Note: the PDK is modified. The flow below ran on IHP SG13G2 with a modified .lib file, in which the cells' delays, pin capacitances and power were randomly rescaled. The results are therefore not those of the original IHP SG13G2. The other PDK files (.lef, .gds, wire RC) are unchanged.

## src/rtl/rr_burst_sched_if.sv

```systemverilog
// Requester/datapath-facing bundle of the burst scheduler.
// The wt field exists only when WEIGHTED_RR_EN is defined.
interface rr_burst_sched_if #(
  parameter int N     = 4,
  parameter int LEN_W = 4,
  parameter int WT_W  = 2
);
  localparam int ID_W = $clog2(N);

  logic [N-1:0]       req;
  logic [N*LEN_W-1:0] req_len;
  logic               beat_vld;
  logic [N-1:0]       gnt;
  logic [ID_W-1:0]    gnt_id;
  logic               gnt_vld;
  logic [LEN_W-1:0]   beat_cnt;
  logic               last;
`ifdef WEIGHTED_RR_EN
  logic [N*WT_W-1:0]  wt;
`endif

  modport master (
`ifdef WEIGHTED_RR_EN
    output wt,
`endif
    output req, req_len, beat_vld,
    input  gnt, gnt_id, gnt_vld, beat_cnt, last
  );

  modport slave (
`ifdef WEIGHTED_RR_EN
    input  wt,
`endif
    input  req, req_len, beat_vld,
    output gnt, gnt_id, gnt_vld, beat_cnt, last
  );
endinterface

```

## src/rtl/rr_burst_sched.sv

```systemverilog
// Round-robin scheduler that locks a grant for a burst of len+1 beats; pointer advances at burst end.
// Optional: define WEIGHTED_RR_EN for per-grant credits that re-grant the same requester.
module rr_burst_sched #(
  parameter int N     = 4,
  parameter int LEN_W = 4,
  parameter int WT_W  = 2
) (
  input logic             clk,
  input logic             rst_n,
  rr_burst_sched_if.slave bus
);
  localparam int ID_W  = $clog2(N);
  localparam int IDX_W = ID_W + 1;

  typedef enum logic [0:0] {IDLE = 1'b0, BURST = 1'b1} state_t;

  if (N < 2 || N > 16 || LEN_W < 1 || WT_W < 1) begin : g_param_check
    $error("rr_burst_sched: parameter out of range");
  end

  state_t           state_q;
  logic [N-1:0]     gnt_q;
  logic [ID_W-1:0]  gnt_id_q;
  logic [ID_W-1:0]  ptr_q;
  logic             gnt_vld_q;
  logic [LEN_W-1:0] beat_cnt_q;
  logic [LEN_W-1:0] len_q;

  logic             last_s;
  logic             found_s;
  logic             hold_s;
  logic             load_s;
  logic [ID_W-1:0]  ptr_adv_s;
  logic [ID_W-1:0]  arb_ptr_s;
  logic [ID_W-1:0]  win_s;
  logic [ID_W-1:0]  tgt_s;
  logic [IDX_W-1:0] pick_s;
  logic [N-1:0]     tgt_oh_s;
  logic [LEN_W-1:0] tgt_len_s;

  // Returns {found, index} of the first set request at or after p, wrapping modulo N.
  function automatic logic [IDX_W-1:0] rr_pick(input logic [N-1:0] r, input logic [ID_W-1:0] p);
    logic [IDX_W-1:0] res;
    logic [IDX_W-1:0] sum;
    logic [IDX_W-1:0] idx;
    res = {IDX_W{1'b0}};
    for (int k = N - 1; k >= 0; k--) begin
      sum = {1'b0, p} + IDX_W'(k);
      idx = (sum >= IDX_W'(N)) ? sum - IDX_W'(N) : sum;
      res = r[idx[ID_W-1:0]] ? {1'b1, idx[ID_W-1:0]} : res;
    end
    return res;
  endfunction

  // On a completing beat arbitration already uses the advanced pointer, so the next burst starts without a bubble.
  always_comb begin
    last_s    = (state_q == BURST) && bus.beat_vld && (beat_cnt_q == len_q);
    ptr_adv_s = (gnt_id_q == ID_W'(N - 1)) ? {ID_W{1'b0}} : gnt_id_q + ID_W'(1);
    arb_ptr_s = (state_q == BURST) ? ptr_adv_s : ptr_q;
    pick_s    = rr_pick(bus.req, arb_ptr_s);
    found_s   = pick_s[ID_W];
    win_s     = pick_s[ID_W-1:0];
    tgt_s     = hold_s ? gnt_id_q : win_s;
    tgt_oh_s  = {{(N-1){1'b0}}, 1'b1} << tgt_s;
    tgt_len_s = bus.req_len[tgt_s*LEN_W +: LEN_W];
    load_s    = hold_s || (found_s && ((state_q == IDLE) || last_s));
  end

`ifdef WEIGHTED_RR_EN
  logic [WT_W-1:0] credit_q;

  assign hold_s = last_s && (credit_q != {WT_W{1'b0}}) && bus.req[gnt_id_q];

  // A fresh grant loads the winner's weight; each re-grant spends one credit.
  always_ff @(posedge clk or negedge rst_n) begin
    if (!rst_n) begin
      credit_q <= {WT_W{1'b0}};
    end else if (load_s) begin
      credit_q <= hold_s ? credit_q - WT_W'(1) : bus.wt[tgt_s*WT_W +: WT_W];
    end
  end
`else
  assign hold_s = 1'b0;
`endif

  // Scheduler state: grant, latched length, beat counter and priority pointer.
  always_ff @(posedge clk or negedge rst_n) begin
    if (!rst_n) begin
      state_q    <= IDLE;
      gnt_q      <= {N{1'b0}};
      gnt_id_q   <= {ID_W{1'b0}};
      gnt_vld_q  <= 1'b0;
      beat_cnt_q <= {LEN_W{1'b0}};
      len_q      <= {LEN_W{1'b0}};
      ptr_q      <= {ID_W{1'b0}};
    end else begin
      if (load_s) begin
        state_q    <= BURST;
        gnt_q      <= tgt_oh_s;
        gnt_id_q   <= tgt_s;
        gnt_vld_q  <= 1'b1;
        len_q      <= tgt_len_s;
        beat_cnt_q <= {LEN_W{1'b0}};
      end else if (last_s) begin
        state_q    <= IDLE;
        gnt_q      <= {N{1'b0}};
        gnt_id_q   <= {ID_W{1'b0}};
        gnt_vld_q  <= 1'b0;
        len_q      <= {LEN_W{1'b0}};
        beat_cnt_q <= {LEN_W{1'b0}};
      end else if ((state_q == BURST) && bus.beat_vld) begin
        beat_cnt_q <= beat_cnt_q + LEN_W'(1);
      end
      if (last_s && !hold_s) begin
        ptr_q <= ptr_adv_s;
      end
    end
  end

  assign bus.gnt      = gnt_q;
  assign bus.gnt_id   = gnt_id_q;
  assign bus.gnt_vld  = gnt_vld_q;
  assign bus.beat_cnt = beat_cnt_q;
  assign bus.last     = last_s;
endmodule

```

## src/flat_wrapper.sv

```systemverilog
// flat-port wrapper written by rule: the top's interface ports become plain ports
module rr_burst_sched_flat 
#(
  parameter int N     = 4,
  parameter int LEN_W = 4,
  parameter int WT_W  = 2
)
  (clk, rst_n, bus_req, bus_req_len, bus_beat_vld, bus_gnt, bus_gnt_id, bus_gnt_vld, bus_beat_cnt, bus_last);
  rr_burst_sched_if #(.N(N), .LEN_W(LEN_W), .WT_W(WT_W)) bus_i ();
  input logic clk;
  input logic rst_n;
  input wire logic [$bits(bus_i.req)-1:0] bus_req;
  input wire logic [$bits(bus_i.req_len)-1:0] bus_req_len;
  input wire logic [$bits(bus_i.beat_vld)-1:0] bus_beat_vld;
  output wire logic [$bits(bus_i.gnt)-1:0] bus_gnt;
  output wire logic [$bits(bus_i.gnt_id)-1:0] bus_gnt_id;
  output wire logic [$bits(bus_i.gnt_vld)-1:0] bus_gnt_vld;
  output wire logic [$bits(bus_i.beat_cnt)-1:0] bus_beat_cnt;
  output wire logic [$bits(bus_i.last)-1:0] bus_last;
  assign bus_i.req = bus_req;
  assign bus_i.req_len = bus_req_len;
  assign bus_i.beat_vld = bus_beat_vld;
  assign bus_gnt = bus_i.gnt;
  assign bus_gnt_id = bus_i.gnt_id;
  assign bus_gnt_vld = bus_i.gnt_vld;
  assign bus_beat_cnt = bus_i.beat_cnt;
  assign bus_last = bus_i.last;
  rr_burst_sched #(.N(N), .LEN_W(LEN_W), .WT_W(WT_W)) u_core (.clk(clk), .rst_n(rst_n), .bus(bus_i));
endmodule
```

## config.mk

```make
export PLATFORM = ihp-sg13g2
export DESIGN_NAME = rr_burst_sched_flat
export DESIGN_NICKNAME = d
export VERILOG_FILES = /design/src/rtl/rr_burst_sched_if.sv /design/src/rtl/rr_burst_sched.sv /design/src/flat_wrapper.sv
export SDC_FILE = /design/constraint.sdc
export NUM_CORES = 1
export LEC_CHECK = 0
export BUFFER_PORTS_ARGS = -buffer_cell sg13g2_buf_2
export CAP_MARGIN = 0
export CORE_AREA = 22 22 85 88
export DETAILED_ROUTE_END_ITERATION = 8
export DIE_AREA = 0 0 107 110
export HOLD_SLACK_MARGIN = 0.02
export LIB_FILES = /design/modified/sg13g2_stdcell_typ_1p20V_25C.lib
export PLACE_DENSITY = 0.78
export SLEW_MARGIN = 0
export SYNTH_ARGS = -nofsm -noshare
export SYNTH_HDL_FRONTEND = slang
export SYNTH_SLANG_ARGS = --single-unit
```

## constraint.sdc

```tcl
create_clock -name clk -period 2.1 [get_ports clk]
set_input_delay 0 -clock clk [delete_from_list [all_inputs] [get_ports clk]]
set_output_delay 0 -clock clk [all_outputs]
set_load 0.005 [all_outputs]
```

## ihp-sg13g2_excerpts/config.mk

```make
# From ihp-sg13g2/config.mk (excerpt)
# A value set with ?= is a default, which the design's own settings replace.
export DONT_USE_CELLS += \
sg13g2_lgcp_1 \
sg13g2_sighold \
sg13g2_slgcp_1 \
sg13g2_dfrbp_2
export IO_PLACER_V ?= Metal2
export IO_PLACER_H ?= Metal3
export MIN_ROUTING_LAYER    ?= Metal2
export MAX_ROUTING_LAYER    ?= Metal5
```

## ihp-sg13g2_excerpts/tech.lef

```lef
# From ihp-sg13g2/lef/sg13g2_tech.lef (excerpt)
LAYER Metal1
  TYPE ROUTING ;
  DIRECTION HORIZONTAL ;
  PITCH 0.42 ;
  WIDTH 0.16 ;
END Metal1
LAYER Metal2
  TYPE ROUTING ;
  DIRECTION VERTICAL ;
  PITCH 0.48 ;
  WIDTH 0.20 ;
END Metal2
LAYER Metal3
  TYPE ROUTING ;
  DIRECTION HORIZONTAL ;
  PITCH 0.42 ;
  WIDTH 0.20 ;
END Metal3
LAYER Metal4
  TYPE ROUTING ;
  DIRECTION VERTICAL ;
  PITCH 0.48 ;
  WIDTH 0.20 ;
END Metal4
LAYER Metal5
  TYPE ROUTING ;
  DIRECTION HORIZONTAL ;
  PITCH 0.42 ;
  WIDTH 0.20 ;
END Metal5
# From ihp-sg13g2/lef/sg13g2_stdcell.lef (excerpt)
SITE CoreSite
  CLASS CORE ;
  SIZE 0.48 BY 3.78 ;
END CoreSite
```

## ihp-sg13g2_excerpts/setRC.tcl

```tcl
# From ihp-sg13g2/setRC.tcl (excerpt)
# kohm/um and pF/um, for estimates until the routed wires are extracted.
set_layer_rc -layer Metal2 -resistance 2.53519E-03 -capacitance 1.69121E-04
set_layer_rc -layer Metal3 -resistance 1.54329E-03 -capacitance 1.82832E-04
set_layer_rc -layer Metal4 -resistance 6.31424E-04 -capacitance 1.66454E-04
set_layer_rc -layer Metal5 -resistance 6.84051E-04 -capacitance 8.57431E-05
set_wire_rc -signal -resistance 2.07259E-03 -capacitance 1.73072E-04
set_wire_rc -clock -resistance 2.48603E-03 -capacitance 1.44812E-04
```

## ihp-sg13g2_excerpts/modified/cells.lib

```liberty
/* modified .lib (not the original values) */
/* Excerpt of the modified library that the flow read. It holds, for a selection of cell families,
   the type with the most total area after synthesis of run 1. It also covers part of the worst
   setup path after layout of run 1. Some of that path's arcs have their delay table, with only the
   index points near the path's slews and loads. Where several tables fit an arc's edges, the
   slowest sets its delay; tables that set no delay on this path are left out. Further tables are
   examples, with their first few index points only. Everything else is left out. */
/* /design/modified/sg13g2_stdcell_typ_1p20V_25C.lib (modified) */
library (sg13g2_stdcell_typ_1p20V_25C) {
  delay_model : table_lookup;
  capacitive_load_unit (1,pf);
  leakage_power_unit : "1pW";
  time_unit : "1ns";
  voltage_unit : "1V";
  nom_voltage : 1.2;
  power_lut_template (POWER_7x7ds1) {
    variable_1 : input_transition_time;
    variable_2 : total_output_net_capacitance;
  }
  lu_table_template (TIMING_DELAY_7x7ds1) {
    variable_1 : input_net_transition;
    variable_2 : total_output_net_capacitance;
  }
  power_lut_template (passive_POWER_7x1ds1) {
    variable_1 : input_transition_time;
  }
  cell (sg13g2_a21oi_1) {
    area : 9.072;
    cell_leakage_power : 148.82;
    pin (Y) {
      direction : "output";
      function : "!((A1*A2)+B1)";
      max_capacitance : 0.3;
      timing () {
        related_pin : "A1";
        timing_sense : negative_unate;
        timing_type : combinational;
        cell_rise (TIMING_DELAY_7x7ds1) {
          index_1 ("0.0186, 0.0966, 0.174");
          index_2 ("0.001, 0.0234");
          values ( \
            "0.0286152, 0.109009", \
            "0.0443152, 0.128809", \
            "0.0529093, 0.145456" \
          );
        }
      }
    }
    pin (A1) {
      direction : "input";
      capacitance : 0.00427977;
    }
    pin (A2) {
      direction : "input";
      capacitance : 0.00433028;
    }
    pin (B1) {
      direction : "input";
      capacitance : 0.00408717;
    }
  }
  cell (sg13g2_and3_1) {
    area : 12.7008;
    cell_leakage_power : 139.329;
    pin (X) {
      direction : "output";
      function : "(A*B*C)";
      max_capacitance : 0.3;
      timing () {
        related_pin : "A";
        timing_sense : positive_unate;
        timing_type : combinational;
        cell_rise (TIMING_DELAY_7x7ds1) {
          index_1 ("0.0186, 0.0966, 0.174");
          index_2 ("0.001, 0.0234, 0.039");
          values ( \
            "0.0872034, 0.160543, 0.203187", \
            "0.118049, 0.191883, 0.234807", \
            "0.140504, 0.215827, 0.258772" \
          );
        }
      }
    }
    pin (A) {
      direction : "input";
      capacitance : 0.00329644;
    }
    pin (B) {
      direction : "input";
      capacitance : 0.00326873;
    }
    pin (C) {
      direction : "input";
      capacitance : 0.00327922;
    }
  }
  cell (sg13g2_buf_16) {
    area : 45.36;
    cell_leakage_power : 1662.47;
    pin (X) {
      direction : "output";
      function : "A";
      max_capacitance : 4.8;
    }
    pin (A) {
      direction : "input";
      capacitance : 0.0177319;
    }
  }
  cell (sg13g2_buf_2) {
    area : 9.072;
    pin (X) {
      direction : "output";
      function : "A";
      max_capacitance : 0.6;
      timing () {
        related_pin : "A";
        timing_sense : positive_unate;
        timing_type : combinational;
        cell_fall (TIMING_DELAY_7x7ds1) {
          index_1 ("0.174, 0.3294, 0.6408");
          index_2 ("0.001, 0.0468, 0.078");
          values ( \
            "0.0920983, 0.141289, 0.168175", \
            "0.117674, 0.170481, 0.197323", \
            "0.15228, 0.211701, 0.239284" \
          );
        }
      }
    }
    pin (A) {
      direction : "input";
      capacitance : 0.00272403;
    }
  }
  cell (sg13g2_dfrbpq_1) {
    area : 48.9888;
    cell_leakage_power : 500.306;
    pin (Q) {
      direction : "output";
      function : "IQ";
      max_capacitance : 0.3;
      timing () {
        related_pin : "CLK";
        timing_sense : non_unate;
        timing_type : rising_edge;
        cell_rise (TIMING_DELAY_7x7ds1) {
          index_1 ("0.0186, 0.0966, 0.174");
          index_2 ("0.039, 0.0648, 0.108");
          values ( \
            "0.283413, 0.360314, 0.488224", \
            "0.324353, 0.400871, 0.528866", \
            "0.351678, 0.428184, 0.556139" \
          );
        }
      }
    }
    pin (CLK) {
      direction : "input";
      capacitance : 0.00379446;
      internal_power () {
        rise_power (passive_POWER_7x1ds1) {
          index_1 ("0.0186, 0.0966");
          values ( \
            "0.0163493, 0.0157775" \
          );
        }
      }
    }
    pin (D) {
      direction : "input";
      capacitance : 0.00194488;
    }
    pin (RESET_B) {
      direction : "input";
      capacitance : 0.00696872;
    }
    ff (IQ,IQN) {
      clear : "RESET_B'";
      clocked_on : "CLK";
      next_state : "D";
    }
  }
  cell (sg13g2_inv_1) {
    area : 5.4432;
    cell_leakage_power : 78.754;
    pin (Y) {
      direction : "output";
      function : "!(A)";
      max_capacitance : 0.3;
      timing () {
        related_pin : "A";
        timing_sense : negative_unate;
        timing_type : combinational;
        cell_rise (TIMING_DELAY_7x7ds1) {
          index_1 ("0.0186, 0.0966");
          index_2 ("0.001, 0.0234, 0.039");
          values ( \
            "0.0176856, 0.0730113, 0.110198", \
            "0.0342567, 0.109546, 0.148214" \
          );
        }
      }
    }
    pin (A) {
      direction : "input";
      capacitance : 0.00372769;
    }
  }
  cell (sg13g2_mux2_2) {
    area : 19.9584;
    pin (X) {
      direction : "output";
      function : "(!S*A0)+(S*A1)";
      max_capacitance : 0.6;
      timing () {
        related_pin : "A0";
        timing_sense : positive_unate;
        timing_type : combinational;
        cell_rise (TIMING_DELAY_7x7ds1) {
          index_1 ("0.0186, 0.0966");
          index_2 ("0.001, 0.0468");
          values ( \
            "0.0900114, 0.167762", \
            "0.127689, 0.205887" \
          );
        }
      }
    }
    pin (A0) {
      direction : "input";
      capacitance : 0.00327105;
    }
    pin (A1) {
      direction : "input";
      capacitance : 0.00339282;
    }
    pin (S) {
      direction : "input";
      capacitance : 0.00594977;
    }
  }
  cell (sg13g2_mux4_1) {
    area : 38.1024;
    cell_leakage_power : 451.026;
    pin (X) {
      direction : "output";
      function : "(A0*(!S0*!S1))+(A1*(S0*!S1))+(A2*(!S0*S1))+(A3*(S0*S1))";
      max_capacitance : 0.3;
      internal_power () {
        related_pin : "S1";
        rise_power (POWER_7x7ds1) {
          index_1 ("0.0186, 0.0966, 0.174");
          index_2 ("0.001, 0.0234");
          values ( \
            "0.00788266, 0.00819981", \
            "0.00819366, 0.00857781", \
            "0.00848193, 0.00877248" \
          );
        }
      }
    }
    pin (A0) {
      direction : "input";
      capacitance : 0.00328323;
    }
    pin (A1) {
      direction : "input";
      capacitance : 0.00325649;
    }
    pin (A2) {
      direction : "input";
      capacitance : 0.00328164;
    }
    pin (A3) {
      direction : "input";
      capacitance : 0.00335452;
    }
    pin (S0) {
      direction : "input";
      capacitance : 0.00973356;
    }
    pin (S1) {
      direction : "input";
      capacitance : 0.0059213;
    }
  }
  cell (sg13g2_nand2_1) {
    area : 7.2576;
    cell_leakage_power : 74.746;
    pin (Y) {
      direction : "output";
      function : "!(A*B)";
      max_capacitance : 0.3;
    }
    pin (A) {
      direction : "input";
      capacitance : 0.00343426;
    }
    pin (B) {
      direction : "input";
      capacitance : 0.00354396;
    }
  }
  cell (sg13g2_nand3_1) {
    area : 9.072;
    pin (Y) {
      direction : "output";
      function : "!(A*B*C)";
      max_capacitance : 0.3;
      timing () {
        related_pin : "A";
        timing_sense : negative_unate;
        timing_type : combinational;
        cell_fall (TIMING_DELAY_7x7ds1) {
          index_1 ("0.0186, 0.0966, 0.174, 0.3294");
          index_2 ("0.0234, 0.039");
          values ( \
            "0.19286, 0.292437", \
            "0.232277, 0.332421", \
            "0.269992, 0.372118", \
            "0.332991, 0.445253" \
          );
        }
      }
    }
    pin (A) {
      direction : "input";
      capacitance : 0.00342693;
    }
    pin (B) {
      direction : "input";
      capacitance : 0.00358129;
    }
    pin (C) {
      direction : "input";
      capacitance : 0.00354521;
    }
  }
  cell (sg13g2_nor2_1) {
    area : 7.2576;
    pin (Y) {
      direction : "output";
      function : "!(A+B)";
      max_capacitance : 0.3;
      timing () {
        related_pin : "B";
        timing_sense : negative_unate;
        timing_type : combinational;
        cell_fall (TIMING_DELAY_7x7ds1) {
          index_1 ("0.0186, 0.0966, 0.174");
          index_2 ("0.001, 0.0234");
          values ( \
            "0.0225969, 0.0759528", \
            "0.0444924, 0.123374", \
            "0.0561799, 0.158782" \
          );
        }
      }
    }
    pin (A) {
      direction : "input";
      capacitance : 0.00395288;
    }
    pin (B) {
      direction : "input";
      capacitance : 0.00379478;
    }
  }
  cell (sg13g2_nor2b_1) {
    area : 9.072;
    cell_leakage_power : 170.638;
    pin (Y) {
      direction : "output";
      function : "!(A+!B_N)";
      max_capacitance : 0.3;
    }
    pin (A) {
      direction : "input";
      capacitance : 0.00380052;
    }
    pin (B_N) {
      direction : "input";
      capacitance : 0.00294571;
    }
  }
  cell (sg13g2_o21ai_1) {
    area : 9.072;
    cell_leakage_power : 136.771;
    pin (Y) {
      direction : "output";
      function : "!((A1+A2)*B1)";
      max_capacitance : 0.3;
      timing () {
        related_pin : "A2";
        timing_sense : negative_unate;
        timing_type : combinational;
        cell_rise (TIMING_DELAY_7x7ds1) {
          index_1 ("0.0186, 0.0966");
          index_2 ("0.001, 0.0234, 0.039");
          values ( \
            "0.0631625, 0.233673, 0.349635", \
            "0.0949292, 0.272151, 0.388493" \
          );
        }
      }
      internal_power () {
        related_pin : "B1";
        rise_power (POWER_7x7ds1) {
          index_1 ("0.0186, 0.0966, 0.174");
          index_2 ("0.001, 0.0234");
          values ( \
            "0.0027273, 0.00355435", \
            "0.00248032, 0.00317425", \
            "0.0027191, 0.0029413" \
          );
        }
      }
    }
    pin (A1) {
      direction : "input";
      capacitance : 0.00374242;
    }
    pin (A2) {
      direction : "input";
      capacitance : 0.00370807;
    }
    pin (B1) {
      direction : "input";
      capacitance : 0.00356269;
    }
  }
  cell (sg13g2_or2_1) {
    area : 9.072;
    cell_leakage_power : 134.427;
    pin (X) {
      direction : "output";
      function : "(A+B)";
      max_capacitance : 0.3;
      timing () {
        related_pin : "A";
        timing_sense : positive_unate;
        timing_type : combinational;
        cell_rise (TIMING_DELAY_7x7ds1) {
          index_1 ("0.0186, 0.0966, 0.174");
          index_2 ("0.001, 0.0234, 0.039");
          values ( \
            "0.0614397, 0.133352, 0.180694", \
            "0.101948, 0.174431, 0.22183", \
            "0.128072, 0.201502, 0.248857" \
          );
        }
      }
    }
    pin (A) {
      direction : "input";
      capacitance : 0.00365375;
    }
    pin (B) {
      direction : "input";
      capacitance : 0.00339974;
    }
  }
  cell (sg13g2_xnor2_1) {
    area : 14.5152;
    cell_leakage_power : 360.319;
    pin (Y) {
      direction : "output";
      function : "!(A^B)";
      max_capacitance : 0.3;
    }
    pin (A) {
      direction : "input";
      capacitance : 0.00826403;
    }
    pin (B) {
      direction : "input";
      capacitance : 0.00747982;
    }
  }
  cell (sg13g2_xor2_1) {
    area : 14.5152;
    pin (X) {
      direction : "output";
      function : "(A^B)";
      max_capacitance : 0.3;
      timing () {
        related_pin : "B";
        timing_sense : positive_unate;
        timing_type : combinational;
        when : "!A";
        cell_rise (TIMING_DELAY_7x7ds1) {
          index_1 ("0.174, 0.3294, 0.6408");
          index_2 ("0.001, 0.0234");
          values ( \
            "0.110897, 0.224637", \
            "0.138246, 0.252266", \
            "0.176725, 0.292999" \
          );
        }
      }
    }
    pin (A) {
      direction : "input";
      capacitance : 0.00844555;
    }
    pin (B) {
      direction : "input";
      capacitance : 0.00754935;
    }
  }
}
```

Results with the modified .lib:
; The excerpt's cells in the synthesized netlist of run 1
[synth_cell_usage]
columns = lib_cell, n, area_um2
row1 = dfrbpq_1, 17, 832.8
row2 = mux4_1, 4, 152.4
row3 = o21ai_1, 12, 108.9
row4 = nand2_1, 14, 101.6
row5 = mux2_2, 4, 79.8
row6 = nand3_1, 7, 63.5
row7 = xnor2_1, 4, 58.1
row8 = a21oi_1, 6, 54.4
row9 = buf_16, 1, 45.4
row10 = nor2b_1, 5, 45.4
row11 = nor2_1, 5, 36.3
row12 = xor2_1, 2, 29.0
row13 = or2_1, 3, 27.2
row14 = buf_2, 2, 18.1
row15 = inv_1, 3, 16.3
row16 = and3_1, 1, 12.7
row17 = other types (13), 25, 299.3
row18 = all cells, 115, 1981.3

; Worst setup path after layout of run 1, arc by arc
; With extracted wires. A load is pins plus wire; the timer also models wire resistance, so a delay can differ from the table's value at that load.
[layout_launch]
path_kind = register to register
launch_clock_arrival_ns = 0.1432
[layout_arcs]
columns = lib_cell, pins, edges, wire_delay_in_ns, input_transition_ns, output_load_pF, cell_delay_ns, t_out_ns
row1 = dfrbpq_1, CLK->Q, rise->rise, 0.0000, 0.0505, 0.0400, 0.3028, 0.4460
row2 = xor2_1, B->X, rise->rise, 0.0004, 0.1786, 0.0122, 0.1683, 0.6148
row3 = nor2_1, B->Y, rise->fall, 0.0001, 0.1116, 0.0042, 0.0588, 0.6736
row4 = o21ai_1, A2->Y, fall->rise, 0.0000, 0.0504, 0.0114, 0.1568, 0.8304
row5 = nand3_1, A->Y, rise->fall, 0.0001, 0.1564, 0.0285, 0.2946, 1.1252
row6 = buf_2, A->X, fall->fall, 0.0004, 0.2761, 0.0395, 0.1517, 1.2772
row7 = mux4_1, S0->X, fall->rise, 0.0004, 0.0601, 0.0071, 0.2174, 1.4951
row8 = mux2_2, A0->X, rise->rise, 0.0001, 0.0583, 0.0036, 0.1136, 1.6087
[layout_path_end]
t_arrival_ns = 1.6088
required_ns = 2.1232
path_slack_ns = 0.5145

Results with the modified .lib:
==> results of run 1 <==
## per-layer routing
| metal | wire, µm | vias up | GRT usage | share of wire |
|---|---|---|---|---|
| Metal3 | 1860 | 17 | 0.0812 | 0.44 |
| Metal5 | 0 | - | 0 | 0 |
| Metal2 | 2230 | 457 | 0.135 | 0.53 |
| Metal4 | 116 | 0 | 0 | 0.028 |
| Metal1 | - | 509 | - | - |
## layout by cell type (no fill, tap or decap)
master,count
or2_1,3
xnor2_1,4
nand4_1,3
nor4_1,1
xor2_1,2
nand2b_1,4
or4_2,1
nor2_1,5
and3_1,1
a221oi_1,1
nor3_1,2
nor2b_1,5
dfrbpq_1,17
mux4_1,4
nand2_1,14
buf_2,40
buf_1,7
a21o_1,2
nand2_2,1
nor2_2,1
o21ai_1,12
nand3b_1,4
nand3_1,7
inv_1,3
buf_4,3
mux2_2,4
mux2_1,1
a21oi_1,6
a22oi_1,1
## where the power goes
part	internal (mW)	switching [mW]
sequential	0.922	0.0975
combinational	0.349	0.265
clock	0.117	0.0910
## state kept, by name, indices dropped and copies added, names as in the netlist
register,flops
u_core.bus.gnt_id,2
u_core.len_q,4
u_core.ptr_q,2
u_core.bus.beat_cnt,4
u_core.bus.gnt_vld,1
u_core.bus.gnt,4
## worst paths after layout
path	cells past startpoint	to	slack, ns	start
min in group clk	3	u_core.bus.beat_cnt[1]	0.10	bus_beat_vld
max	7	u_core.len_q[0]	0.51	u_core.bus.gnt_id[1]
max in group asynchronous	2	u_core.ptr_q[0]	1.77	rst_n
min	1	u_core.len_q[1]	0.04	rst_n
min reg2reg	1	u_core.bus.gnt[2]	0.29	u_core.bus.gnt[2]
max reg2reg	7	u_core.len_q[0]	0.51	u_core.bus.gnt_id[1]
## cell families after synthesis
| family | synth area share |
|---|---|
| and+or+nand+nor | 0.239 |
| muxes | 0.126 |
| buffers and inverters | 0.0623 |
| AOI/OAI and AO/OA | 0.108 |
| xor gates and xnor gates | 0.0440 |
| DFF | 0.420 |
## cell type report
cell class,instances,area [µm²]
clock buffers,8,88.9
fillers,233,1710
inverters,3,16.3
multi-input cells,89,1030
flip-flops and latches,17,833
repair buffers,42,368
## through the flow
stage / power, mW / std cells / worst slack, ns / utilization
floorplan: 1.51 / 115 / 0.810 / -
global placement: 1.62 / 151 / 0.605 / 0.555
detailed placement: 1.64 / 151 / 0.528 / 0.555
CTS: 1.85 / 159 / 0.501 / 0.577
global route: 1.93 / 159 / 0.382 / 0.577
finish: 1.84 / 159 / 0.514 / 0.577
==> metrics.md, run 1 <==
| Metric | Value |
|---|---|
| Via/cell ratio | ~6.2 |
| CP Launch Type | register |
| DP HPWL | ~3400 µm |
| Syn_nets | 138 |
| # DRC | 0 |
| #FFs+latches synth | 17 |
| Clk Latency, worst-skew pair | 0.15 ns |
| Synth top area share | 0.420 |
| Ant. Diodes | 0 |
| Vias in the first global route | 1,006 |
| Post-route cell area | about 2300 µm² |
| Worst VDD drop | ~4.5 mV |
| DR WL/cell | between 20 and 30 µm |
| Setup TNS | 0 ns |
| Clock buffer depth | 2 |
| Root buffer cell | buf_2 |
| Worst Tran Pin Value | approximately 0.5 ns |
| Power Dens Cells | about 790 nW/µm² |
| I/O pins | 35 |
| CP Capture Type | register |
| CP peak stage delay | 0.30 ns |
| Critical path, cell by cell | xor2_1 > nor2_1 > o21ai_1 > nand3_1 > buf_2 > mux4_1 > mux2_2 |
| Final WL | between 4000 and 5000 µm |
| Leak | around 210 nW |
| Drt pass-1 iters | 4 |
| DP Area | about 2200 µm² |
| # hold bufs at CTS | 0 |
| Min Clock Period, post-route | 1.59 ns |
| Hold Path Class | input pin to async pin |
| Post-Syn Instances | 115 |
| Achievable frequency | approximately 630 MHz |
| Ys flop type | dfrbpq_1 |
| Top cells by area, synth | dfrbpq_1 (42%), mux4_1 (7.7%), o21ai_1 (5.5%) |
| Initial Utilization | 0.490 |
| Final hold viol count | 0 |
| RSZ-0062 raised after global routing | no |
| Slew margin rel. | 0.803 |
| Routed Antenna Nets | 0 |
| CTS clk-pin slew, worst paths | 0.05 ns |
| Final Slew Violations | 0 |
| Area leader, netlist | dfrbpq_1 |
| Final Skew | slightly above 0.005 ns |
| Fin Hold WS | ~0.045 ns |
| CTS Buf Count | 5 |
| Top-count cell post-synth | dfrbpq_1 |
| Sequential area share after synthesis | 0.420 |
| Syn_area_per_cell | 17.2 µm² |
| Die height | between 100 and 150 µm |
| Bufs and invs on worst path | 1 |
| Core Area | 4040 µm² |
| CTS tree | built |
| CP arrival | between 1.5 and 2 ns |
| CP top delay family | simple AND/OR/NAND/NOR gates |
| Maxcap violations | 0 |
| H-tree levels | 2 |
| Initial antenna violation count | 0 |
| Total gr overflow | 0 |
| Worst EP required | 2.12 ns |
| Global placer's final weighted congestion | around 0.53 |
| Tap cell count | 0 |
| CP max stage cell | dfrbpq_1 |
| Post-CTS setup buffers | 0 |
| First-pass GRT wire length | 6550 µm |
| Largest net degree at the start of global routing | 9 |
| GRT Total Usage | 0.0526 |
| Vias | 983 |
| Nets | between 150 and 200 |
| P&R area growth vs syn | 17.7% |
| Die area | 11,800 µm² |
| Distinct cell type count after synthesis | 29 |
| Final Setup Violations | 0 |
| Post-CTS sizing | 0 |
| Ys Warns | 1 |
| Chip width | 107 µm |
| CP max FO | 7 |
| Synth cell count leaders | dfrbpq_1 (17), nand2_1 (14), o21ai_1 (12) |
| Share of cells above drive strength 1 | 0.314 |
| Status | finished clean |
| Post-Syn Area | ~2000 µm² |
| Row count | 17 |
| DR iter-0 viols | between 80 and 90 |
| Crit path kind | register to register |
| Port bufs | 34 |
| Crit share post-route | 0.755 |
| Pins over their fanout limit | 0 |
| Num Clock Sinks | 17 |
(Power assumes the default switching activity.)
==> inputs of run 2 (changes only) <==
- CORE_AREA: 22 22 85 88 -> default
- CORE_MARGIN: default -> 22
- CORE_UTILIZATION: default -> 47
- DIE_AREA: 0 0 107 110 -> default
- PLACE_DENSITY: 0.78 -> 0.76
- clock period: 2.1 -> 1.35 ns (I/O delays scaled with it)
Results with the modified .lib:
==> metrics.md, run 2 (synthesis gave the netlist of run 1 again) <==
| Metric | Value |
|---|---|
| First-pass GRT wire length | approximately 7200 µm |
| I/O pins | 35 |
| CP max FO | 8 |
| Maxcap violations | 0 |
| Power Dens Cells | about 1200 nW/µm² |
| Achievable frequency | 784 MHz |
| DP HPWL | 3630 µm |
| Worst EP required | 1.37 ns |
| Min Clock Period, post-route | 1.28 ns |
| Vias in the first global route | 1,086 |
| Worst r2r src | u_core.bus.gnt_id[0] |
| Initial antenna violation count | 0 |
| Clk Latency, worst-skew pair | ~0.15 ns |
| Share of cells above drive strength 1 | 0.318 |
| CTS clk-pin slew, worst paths | approximately 0.05 ns |
| Fin cells | roughly 170 |
| Num Clock Sinks | 17 |
| Leak | ~170 nW |
| # hold bufs at CTS | 0 |
| Final WL | around 4500 µm |
| Worst Tran Pin Value | between 0.15 and 0.2 ns |
| CTS Buf Count | 5 |
| Pins over their fanout limit | 0 |
| WL Metal2 | between 2000 and 2500 µm |
| FF-to-FF End | u_core.len_q[3] |
| Largest net degree at the start of global routing | 9 |
| Vias | between 1,000 and 1,500 |
| Worst VDD drop | 10.9 mV |
| WL Metal3 | approximately 2000 µm |
| CTS tree | built |
| Placed cells | ~160 |
| Post-route cell area | 2460 µm² |
| Row count | 16 |
| Clock buffer depth | 2 |
| Final Skew | 0.00181 ns |
| Status | finished clean |
| Core Area | 3920 µm² |
| H-tree levels | 2 |
| CP arrival | roughly 1.3 ns |
| Die area | around 12,000 µm² |
| Global placer's final weighted congestion | 0.532 |
| Flop2flop setup slack | approximately 0.075 ns |
| Fillers | between 200 and 250 |
| Uppermost routed layer | Metal4 |
| Chip width | roughly 110 µm |
| Routed Antenna Nets | 0 |
| Most frequent cells in the layout | buf_2 (41), buf_1 (18), dfrbpq_1 (15) |
| Final Slew Violations | 0 |
| Slew margin rel. | 0.924 |
| P&R area growth vs syn | 24.3% |
| Nets | approximately 200 |
| Port bufs | 34 |
| DP Area | 2330 µm² |
| Metal4 routed WL | about 150 µm |
| Leading cell type in the layout, fill and taps excluded | buf_2 |
| Initial Utilization | 0.506 |
| CP Launch Type | register |
| Crit path kind | register to register |
| R2R cell count | 8 |
| RSZ-0062 raised after global routing | no |
| Crit share post-route | 0.945 |
| Via/cell ratio | 6.08 |
| # DRC | 0 |
| GRT Total Usage | 0.0542 |
| DR WL/cell | between 20 and 30 µm |
| Ant. Diodes | 0 |
| Crit path to | u_core.len_q[3] |
| Hold Path Class | input pin to async pin |
| Drt pass-1 iters | 4 |
| Total gr overflow | 0 |
| CP Capture Type | register |
| Tap cell count | 0 |
| Final hold viol count | 0 |
| Final Setup Violations | 0 |
| DR iter-0 viols | 50 |
| Root buffer cell | buf_2 |
| Setup TNS | 0 ns |
| Die height | 109 µm |
| Crit path from | u_core.bus.gnt_id[0] |
run 2: cell types whose count changed in the layout (fill, tap and decap cells not counted), sizes merged:
| cell | previous run | this run |
|---|---|---|
| buf | 50 | 64 |
run 2: layout make-up:
class | instances | area (µm²) | area share
Sequential cell | 17 | 836 | 0.340
Inverter | 3 | 16.3 | 0.00663
Timing Repair Buffer | 56 | 495 | 0.201
Multi-Input combinational cell | 89 | 1030 | 0.416
Clock buffer | 8 | 88.9 | 0.0361
run 2: how the worst min path moves through the flow:
stage	end	slack, ns	depth (start not counted)
floorplan	u_core.bus.beat_cnt[0]	0.10	0
global placement	u_core.len_q[1]	0.24	1
detailed placement	u_core.bus.beat_cnt[1]	0.23	3
CTS	u_core.bus.beat_cnt[1]	0.09	3
global route	u_core.len_q[1]	0.09	1
finish	u_core.len_q[1]	0.10	1
run 2: power breakdown:
part / switching (mW) / internal, mW / total [mW]
registers: 0.111 / 1.44 / 1.55
clock network: 0.145 / 0.182 / 0.327
logic: 0.484 / 0.630 / 1.11
run 2: through the flow:
stage	hold WS, ns	power, mW	util	setup WS [ns]
finish	0.101	2.99	0.628	0.0745
global route	0.0875	3.13	0.628	0.00768
CTS	0.0875	2.95	0.618	0.0174
detailed placement	0.232	2.63	0.595	0.0355
global placement	0.237	2.59	0.595	0.0836
floorplan	0.104	2.35	-	0.0599
run 2: timing repair:
item,CTS,global route
endpoints found under the setup margin,0,11
resized for setup,0,4
hold endpoints to repair,0,0
setup buffers,0,4
run 2: critical path, stage by stage (launching register included):
cell,delay [ns]
dfrbpq_1,0.23
xor2_1,0.13
nor2_1,0.05
o21ai_1,0.17
nand3_1,0.13
buf_2,0.08
buf_8,0.07
mux4_1,0.19
mux2_2,0.11
run 2: layer usage:
metal / GRT usage / vias to the layer above
Metal1: - / 539
Metal2: 0.139 / 488
Metal3: 0.0838 / 24
Metal4: 0.000799 / 0
Metal5: 0 / -
==> inputs of run 3 (changes only) <==
- RECOVER_POWER: default -> 25
Results with the modified .lib:
==> metrics.md, run 3 (synthesis gave the netlist of run 1 again) <==
| Metric | Value |
|---|---|
| Final Skew | around 0.0019 ns |
| Min Clock Period, post-route | 1.29 ns |
| Num Clock Sinks | 17 |
| Global placer's final weighted congestion | 0.532 |
| Slew margin rel. | 0.912 |
| Final core occ | 0.628 |
| Chip width | ~110 µm |
| Initial antenna violation count | 0 |
| Die area | between 10,000 and 15,000 µm² |
| Via/cell ratio | roughly 6 |
| CTS Buf Count | 5 |
| DR iter-0 viols | 49 |
| Pins over their fanout limit | 0 |
| Final hold viol count | 0 |
| Achievable frequency | 776 MHz |
| Fin cells | 173 |
| Clock buffer depth | 2 |
| CTS tree | built |
| Clk Latency, worst-skew pair | approximately 0.15 ns |
| R2R cell count | 8 |
| Metal4 Use GR | 0.000799 |
| Total power | around 3 mW |
| Share of cells above drive strength 1 | 0.312 |
| Vias in the first global route | 1,086 |
| CP max stage cell | dfrbpq_1 |
| CTS clk-pin slew, worst paths | around 0.050 ns |
| Metal2 Usage GRT | 0.139 |
| P&R area growth vs syn | 24.2% |
| Worst Tran Pin Value | approximately 0.22 ns |
| Nets | about 200 |
| Worst VDD drop | 10.9 mV |
| Initial Utilization | 0.506 |
| Hold depth | 3 |
| Critical path, cell by cell | xor2_1 > nor2_1 > o21ai_1 > nand3_1 > buf_2 > buf_8 > mux4_1 > mux2_2 |
| Core Area | around 3900 µm² |
| Final Setup Violations | 0 |
| Tap cell count | 0 |
| DR WL/cell | roughly 26 µm |
| Routed Antenna Nets | 0 |
| I/O pins | 35 |
| CP Capture Type | register |
| Largest net degree at the start of global routing | 9 |
| Final Slew Violations | 0 |
| Die height | 109 µm |
| Hold Path Class | input pin to register |
| GRT Total Usage | 0.0542 |
| Vias | 1,052 |
| Setup TNS | 0 ns |
| Leak | between 150 and 200 nW |
| Power Dens Cells | about 1200 nW/µm² |
| CP Launch Type | register |
| GRT Metal3 Usage | 0.0838 |
| Total gr overflow | 0 |
| Crit path kind | register to register |
| DP HPWL | ~3600 µm |
| Worst EP required | 1.37 ns |
| Row count | 16 |
| CP max FO | 8 |
| Port bufs | 34 |
| # hold bufs at CTS | 0 |
| Drt pass-1 iters | 4 |
| H-tree levels | 2 |
| Most frequent cells in the layout | buf_2 (40), buf_1 (19), dfrbpq_1 (15) |
| Most Crowded Layer GR | Metal2 |
| Leading cell type in the layout, fill and taps excluded | buf_2 |
| Status | finished clean |
| CP peak stage delay | roughly 0.23 ns |
| First-pass GRT wire length | roughly 7200 µm |
| Root buffer cell | buf_2 |
| Placed cells | approximately 160 |
| Maxcap violations | 0 |
| # DRC | 0 |
| RSZ-0062 raised after global routing | no |
| Crit share post-route | 0.954 |
| Final WL | 4560 µm |
| Ant. Diodes | 0 |
| CP arrival | 1.31 ns |
-- run 3: report_power, final --
group / switching, mW / total [mW] / internal (mW)
sequential: 0.111 / 1.55 / 1.44
clock: 0.146 / 0.328 / 0.182
combinational: 0.487 / 1.12 / 0.630
total: 0.744 / 3.00 / 2.25
-- run 3: what timing repair did --
item                                    4_1_cts  5_1_grt
endpoints found under the setup margin        0       11
setup buffers                                 0        4
resized for setup                             0        4
-- run 3: worst paths after layout --
check	to	slack [ns]	start
max	u_core.len_q[3]	0.06	u_core.bus.gnt_id[0]
max in group asynchronous	u_core.ptr_q[0]	0.92	rst_n
max reg2reg	u_core.len_q[3]	0.06	u_core.bus.gnt_id[0]
min reg2reg	u_core.bus.gnt[2]	0.29	u_core.bus.gnt[2]
min in group asynchronous	u_core.len_q[1]	0.20	rst_n
min	u_core.bus.beat_cnt[1]	0.10	bus_beat_vld
-- run 3: final cells by class --
class,count,area (µm²)
fill,223,1460
multi-input combinational,89,1030
sequential,17,836
timing repair buffer,56,494
clock buffer,8,88.9
inverter,3,16.3
-- run 3: layer usage --
metal / part of all wire / vias to the layer above / wire [µm]
Metal1: - / 541 / -
Metal2: 0.54 / 493 / 2440
Metal3: 0.44 / 18 / 2020
Metal4: 0.022 / 0 / 101
Metal5: 0 / - / 0
-- run 3: worst max-delay path: cells and delay by family, from the launching register on --
family          cells  cell delay, ns
mux                 2            0.30
buf+inv             2            0.15
xor+xnor            1            0.13
flops               1            0.23
compound gates      1            0.18
simple gates        2            0.18
-- run 3: per-stage QoR --
| stage | hold slack [ns] | setup WS [ns] | cell area, µm² |
|---|---|---|---|
| finish | 0.101 | 0.0615 | 2460 |
| global placement | 0.237 | 0.0836 | 2330 |
| detailed placement | 0.232 | 0.0355 | 2330 |
| global route | 0.0875 | 0.00768 | 2460 |
| floorplan | 0.104 | 0.0599 | 1980 |
| CTS | 0.0875 | 0.0174 | 2420 |
